--- src/rtl/regfile_arbiter.sv ---
// regfile_arbiter: two-port access controller for the four-entry vector
// register file (A1..A4).
//
// Ports:
//   clk, rst_n            rising-edge clock, synchronous active-low reset
//   reqN_valid/_ready     request handshake (ready is a combinational grant)
//   reqN_we/_idx/_lock    write/read select, target register, keep ownership
//   rspN_valid            dataOut holds port N's read result this cycle
//   rf_write, rf_read     one-hot write/read strobes to the register file
//   rf_wsel               dataIn source select (0=port 0, 1=port 1)
//   busy                  strobe or response in flight, or a lock is held
//
// Build option: RF_ARB_FIXED_PRIO_EN selects fixed priority (port 0 wins)
// instead of round-robin for idle-state arbitration.
module regfile_arbiter #(
  parameter int unsigned NUM_REGS = 4,
  parameter int unsigned IDX_W    = $clog2(NUM_REGS)
) (
  input  logic                clk,
  input  logic                rst_n,
  input  logic                req0_valid,
  output logic                req0_ready,
  input  logic                req0_we,
  input  logic [IDX_W-1:0]    req0_idx,
  input  logic                req0_lock,
  input  logic                req1_valid,
  output logic                req1_ready,
  input  logic                req1_we,
  input  logic [IDX_W-1:0]    req1_idx,
  input  logic                req1_lock,
  output logic                rsp0_valid,
  output logic                rsp1_valid,
  output logic [NUM_REGS-1:0] rf_write,
  output logic [NUM_REGS-1:0] rf_read,
  output logic                rf_wsel,
  output logic                busy
);

  localparam logic [1:0] ST_IDLE = 2'b00;
  localparam logic [1:0] ST_OWN0 = 2'b01;
  localparam logic [1:0] ST_OWN1 = 2'b10;

  logic [1:0]          state_q, state_d;
  logic [NUM_REGS-1:0] write_q, write_d;
  logic [NUM_REGS-1:0] read_q, read_d;
  logic                wsel_q, wsel_d;
  logic                tag_vld_q, tag_vld_d;
  logic                tag_q, tag_d;
  logic                rsp0_q, rsp0_d;
  logic                rsp1_q, rsp1_d;
  logic                busy_q, busy_d;
`ifndef RF_ARB_FIXED_PRIO_EN
  logic                last_q, last_d;
`endif

  logic                gnt0, gnt1, acc, sel, sel_we, sel_lock;
  logic [IDX_W-1:0]    sel_idx;

  // Grant: owner-only while locked, otherwise arbitrate between valid ports.
  always_comb begin
    gnt0 = 1'b0;
    gnt1 = 1'b0;
    if (rst_n) begin
      case (state_q)
        ST_IDLE: begin
          if (req0_valid && req1_valid) begin
`ifdef RF_ARB_FIXED_PRIO_EN
            gnt0 = 1'b1;
`else
            // Favour the port that was not granted last.
            gnt0 = last_q;
            gnt1 = !last_q;
`endif
          end else begin
            gnt0 = req0_valid;
            gnt1 = req1_valid;
          end
        end
        ST_OWN0: gnt0 = req0_valid;
        ST_OWN1: gnt1 = req1_valid;
        default: ;
      endcase
    end
  end

  assign req0_ready = gnt0;
  assign req1_ready = gnt1;

  assign acc      = gnt0 || gnt1;
  assign sel      = gnt1;
  assign sel_we   = sel ? req1_we   : req0_we;
  assign sel_lock = sel ? req1_lock : req0_lock;
  assign sel_idx  = sel ? req1_idx  : req0_idx;

  // Next state: ownership FSM, one-cycle strobes, 2-deep read tag pipeline.
  always_comb begin
    state_d   = state_q;
    write_d   = '0;
    read_d    = '0;
    wsel_d    = 1'b0;
    tag_vld_d = 1'b0;
    tag_d     = 1'b0;
`ifndef RF_ARB_FIXED_PRIO_EN
    last_d    = last_q;
`endif
    if (acc) begin
      if (sel_we) write_d = NUM_REGS'(1) << sel_idx;
      else        read_d  = NUM_REGS'(1) << sel_idx;
      wsel_d    = sel;
      tag_vld_d = !sel_we;
      tag_d     = sel;
      state_d   = sel_lock ? (sel ? ST_OWN1 : ST_OWN0) : ST_IDLE;
`ifndef RF_ARB_FIXED_PRIO_EN
      last_d    = sel;
`endif
    end
    // Response lands the cycle after the read strobe, when dataOut is stable.
    rsp0_d = tag_vld_q && !tag_q;
    rsp1_d = tag_vld_q && tag_q;
    busy_d = (|write_d) || (|read_d) || tag_vld_d || rsp0_d || rsp1_d ||
             (state_d != ST_IDLE);
  end

  always_ff @(posedge clk) begin
    if (!rst_n) begin
      state_q   <= ST_IDLE;
      write_q   <= '0;
      read_q    <= '0;
      wsel_q    <= 1'b0;
      tag_vld_q <= 1'b0;
      tag_q     <= 1'b0;
      rsp0_q    <= 1'b0;
      rsp1_q    <= 1'b0;
      busy_q    <= 1'b0;
`ifndef RF_ARB_FIXED_PRIO_EN
      last_q    <= 1'b1;
`endif
    end else begin
      state_q   <= state_d;
      write_q   <= write_d;
      read_q    <= read_d;
      wsel_q    <= wsel_d;
      tag_vld_q <= tag_vld_d;
      tag_q     <= tag_d;
      rsp0_q    <= rsp0_d;
      rsp1_q    <= rsp1_d;
      busy_q    <= busy_d;
`ifndef RF_ARB_FIXED_PRIO_EN
      last_q    <= last_d;
`endif
    end
  end

  assign rf_write   = write_q;
  assign rf_read    = read_q;
  assign rf_wsel    = wsel_q;
  assign rsp0_valid = rsp0_q;
  assign rsp1_valid = rsp1_q;
  assign busy       = busy_q;

endmodule

--- config.mk ---
export PLATFORM = ihp-sg13g2
export DESIGN_NAME = regfile_arbiter
export DESIGN_NICKNAME = d
export VERILOG_FILES = /design/src/rtl/regfile_arbiter.sv
export SDC_FILE = /design/constraint.sdc
export NUM_CORES = 1
export LEC_CHECK = 0
export BUFFER_PORTS_ARGS = -buffer_cell sg13g2_buf_2
export CORE_AREA = 17 17 80 83
export DETAILED_ROUTE_END_ITERATION = 8
export DIE_AREA = 0 0 97 100
export PLACE_DENSITY_LB_ADDON = 0.15
export SLEW_MARGIN = 20
export SYNTH_ARGS = -nofsm -noshare
export SYNTH_HDL_FRONTEND = slang
export SYNTH_SLANG_ARGS = --single-unit
export TNS_END_PERCENT = 10
--- constraint.sdc ---
create_clock -name clk -period 2.08 [get_ports clk]
set_clock_uncertainty 0.05 [all_clocks]
set_input_delay 0.312 -clock clk [delete_from_list [all_inputs] [get_ports clk]]
set_output_delay 0.312 -clock clk [all_outputs]
set_load 0.005 [all_outputs]
==> metrics.txt <==
n_taps 0; Reg2Reg Launch Point state_q[0]$_SDFF_PN0_; Worst-path clk slew 0.05 ns; peak supply drop 0.00143 V; Metal3 wire len 1090 um; Metal2 Wirelength 1360 um; Die Area 9700 um^2; HP Class reg2reg; ANT nets after route 0; Resize count post-CTS 0; f_max 732 MHz; Required @ worst endpoint 1.72 ns; post-layout net count 141; gr ovfl total 0; uppermost layer routed Metal4; Tmin final 1.37 ns; DRT Wirelength 2470 um; data arrival time of the critical path 1.00 ns; Skew-Pair Late Insertion Delay 0.19 ns; fraction of layout instances using a drive strength above 1 0.252; antenna violations before repair 0; Worst Tran Pin Value 0.148 ns; CTS tree built; final setup vio count 0; Overall Power 0.604 mW; Synth Register Bits 16; mapped cell area 1360 um^2; max-slew violations 0; synth unique cells 19; setup slack after layout 0.714 ns; GP Congestion 0.513; most common cell after layout, fill and taps aside buf_2; num rows 16; max-fanout violation count 0; htree depth 2; DR iter-0 viols 21; port bufs 25; vias in the first global route 658; WL per Instance 19.4 um; hold buffer count at cts 0; Die Wd 97 um; worst hold start tag_q$_SDFF_PN0_; Max FO, Critical Path 8; Clock Path Buffers 2; Setup Fix Bufs, Post-CTS 0; Fin. Hold Viols 0; setup TNS 0 ns; Core Box Area 3770 um^2; Max Cap Viol 0; number of diodes 0; cts bufs inserted 5; first-pass GRT wire length 3930 um; Initial Utilization 0.362; post-DP HPWL 1960 um; worst setup path class reg2out; clk root buf buf_2; YS warnings 1; outcome complete, no violations; Syn Area/Cell 17.1 um^2; total global-route track usage 0.0407; pre-CTS setup slack 0.745 ns; P_leak 129 nW; Metal4 WL 15 um; Setup crit start state_q[0]$_SDFF_PN0_; ys flop type dfrbpq_1; # IOs 26; Crit. End Element primary output; final worst-path cycle share 0.657; total clock sinks 16; cell count after synthesis 80; register area share after synthesis 0.574; vias 647; power per cell area 345 nW/um^2; P&R area growth vs syn 28.5%; CP Launch Type flop; largest net degree at the start of global routing 9; DR vias/cell 5.09; Max transition margin 0.941; most frequent cells in the layout buf_2, dfrbpq_1, tiehi, a21oi_1, nand3_1; DRC Markers 0; Initial DRT Pass Iterations 4; RSZ-0062 raised after global routing no; Die Ht 100 um
through the flow:
step	util	hold WS [ns]	cells	area, um^2
floorplan	-	0.200	95	1470
global placement	0.452	0.201	122	1710
detailed placement	0.452	0.199	122	1710
CTS	0.464	0.219	127	1750
global route	0.464	0.230	127	1750
finish	0.464	0.217	127	1750
kinds of logic after synthesis:
logic type      count (synthesis)  synth area share
compound gates                 13            0.0864
buf+inv                         9            0.0479
flops                          16             0.574
other cells                     1           0.00532
simple gates                   41             0.286
power breakdown:
part | internal (mW) | switching [mW]
clock | 0.0475 | 0.0672
sequential | 0.429 | 0.00466
combinational | 0.0241 | 0.0308
total | 0.501 | 0.103
area by class of cell:
| class | count | area, um^2 |
|---|---|---|
| tie | 16 | 116 |
| timing repair buffer | 29 | 256 |
| fill | 249 | 2020 |
| inverter | 7 | 43.5 |
| sequential | 16 | 784 |
| multi-input combinational | 54 | 508 |
| clock buffer | 5 | 45.4 |
worst paths after layout:
kind	to	slack [ns]	cells past startpoint
hold / removal	rsp0_valid$_SDFF_PN0_	0.22	1
hold reg to reg	rsp0_valid$_SDFF_PN0_	0.22	1
setup / recovery	req1_ready	0.71	5
setup reg to reg	rf_write[2]$_SDFF_PN0_	0.94	6
registers in the layout (all words and copies together) (netlist names):
register    cells
rsp1_valid      1
rf_read         4
state_q         2
rf_write        4
busy            1
tag_q           1
last_q          1
tag_vld_q       1
rsp0_valid      1
cell usage after synthesis, types with 2 or more instances:
library cell  instances  share of area
a21oi_1              10          0.066
nor2_1                6          0.032
nand2b_1              4          0.027
o21ai_1               3          0.020
nor2b_1               2          0.013
dfrbpq_1             16           0.57
nand2_1               4          0.021
nand3b_1              2          0.019
nand3_1              10          0.066
and3_1                2          0.019
nand4_1               8          0.064
inv_1                 6          0.024
metal layers:
layer | vias to the layer above | GRT usage
Metal4 | 0 | 0
Metal2 | 271 | 0.107
Metal1 | 371 | -
Metal5 | - | 0
Metal3 | 5 | 0.0623
worst max-delay path, stage by stage (launching register included):
cell	delay [ns]
dfrbpq_1	0.21
nand3b_1	0.13
nand2b_2	0.18
inv_4	0.04
buf_1	0.15
buf_2	0.12
Power figures use the tool's default switching activity.
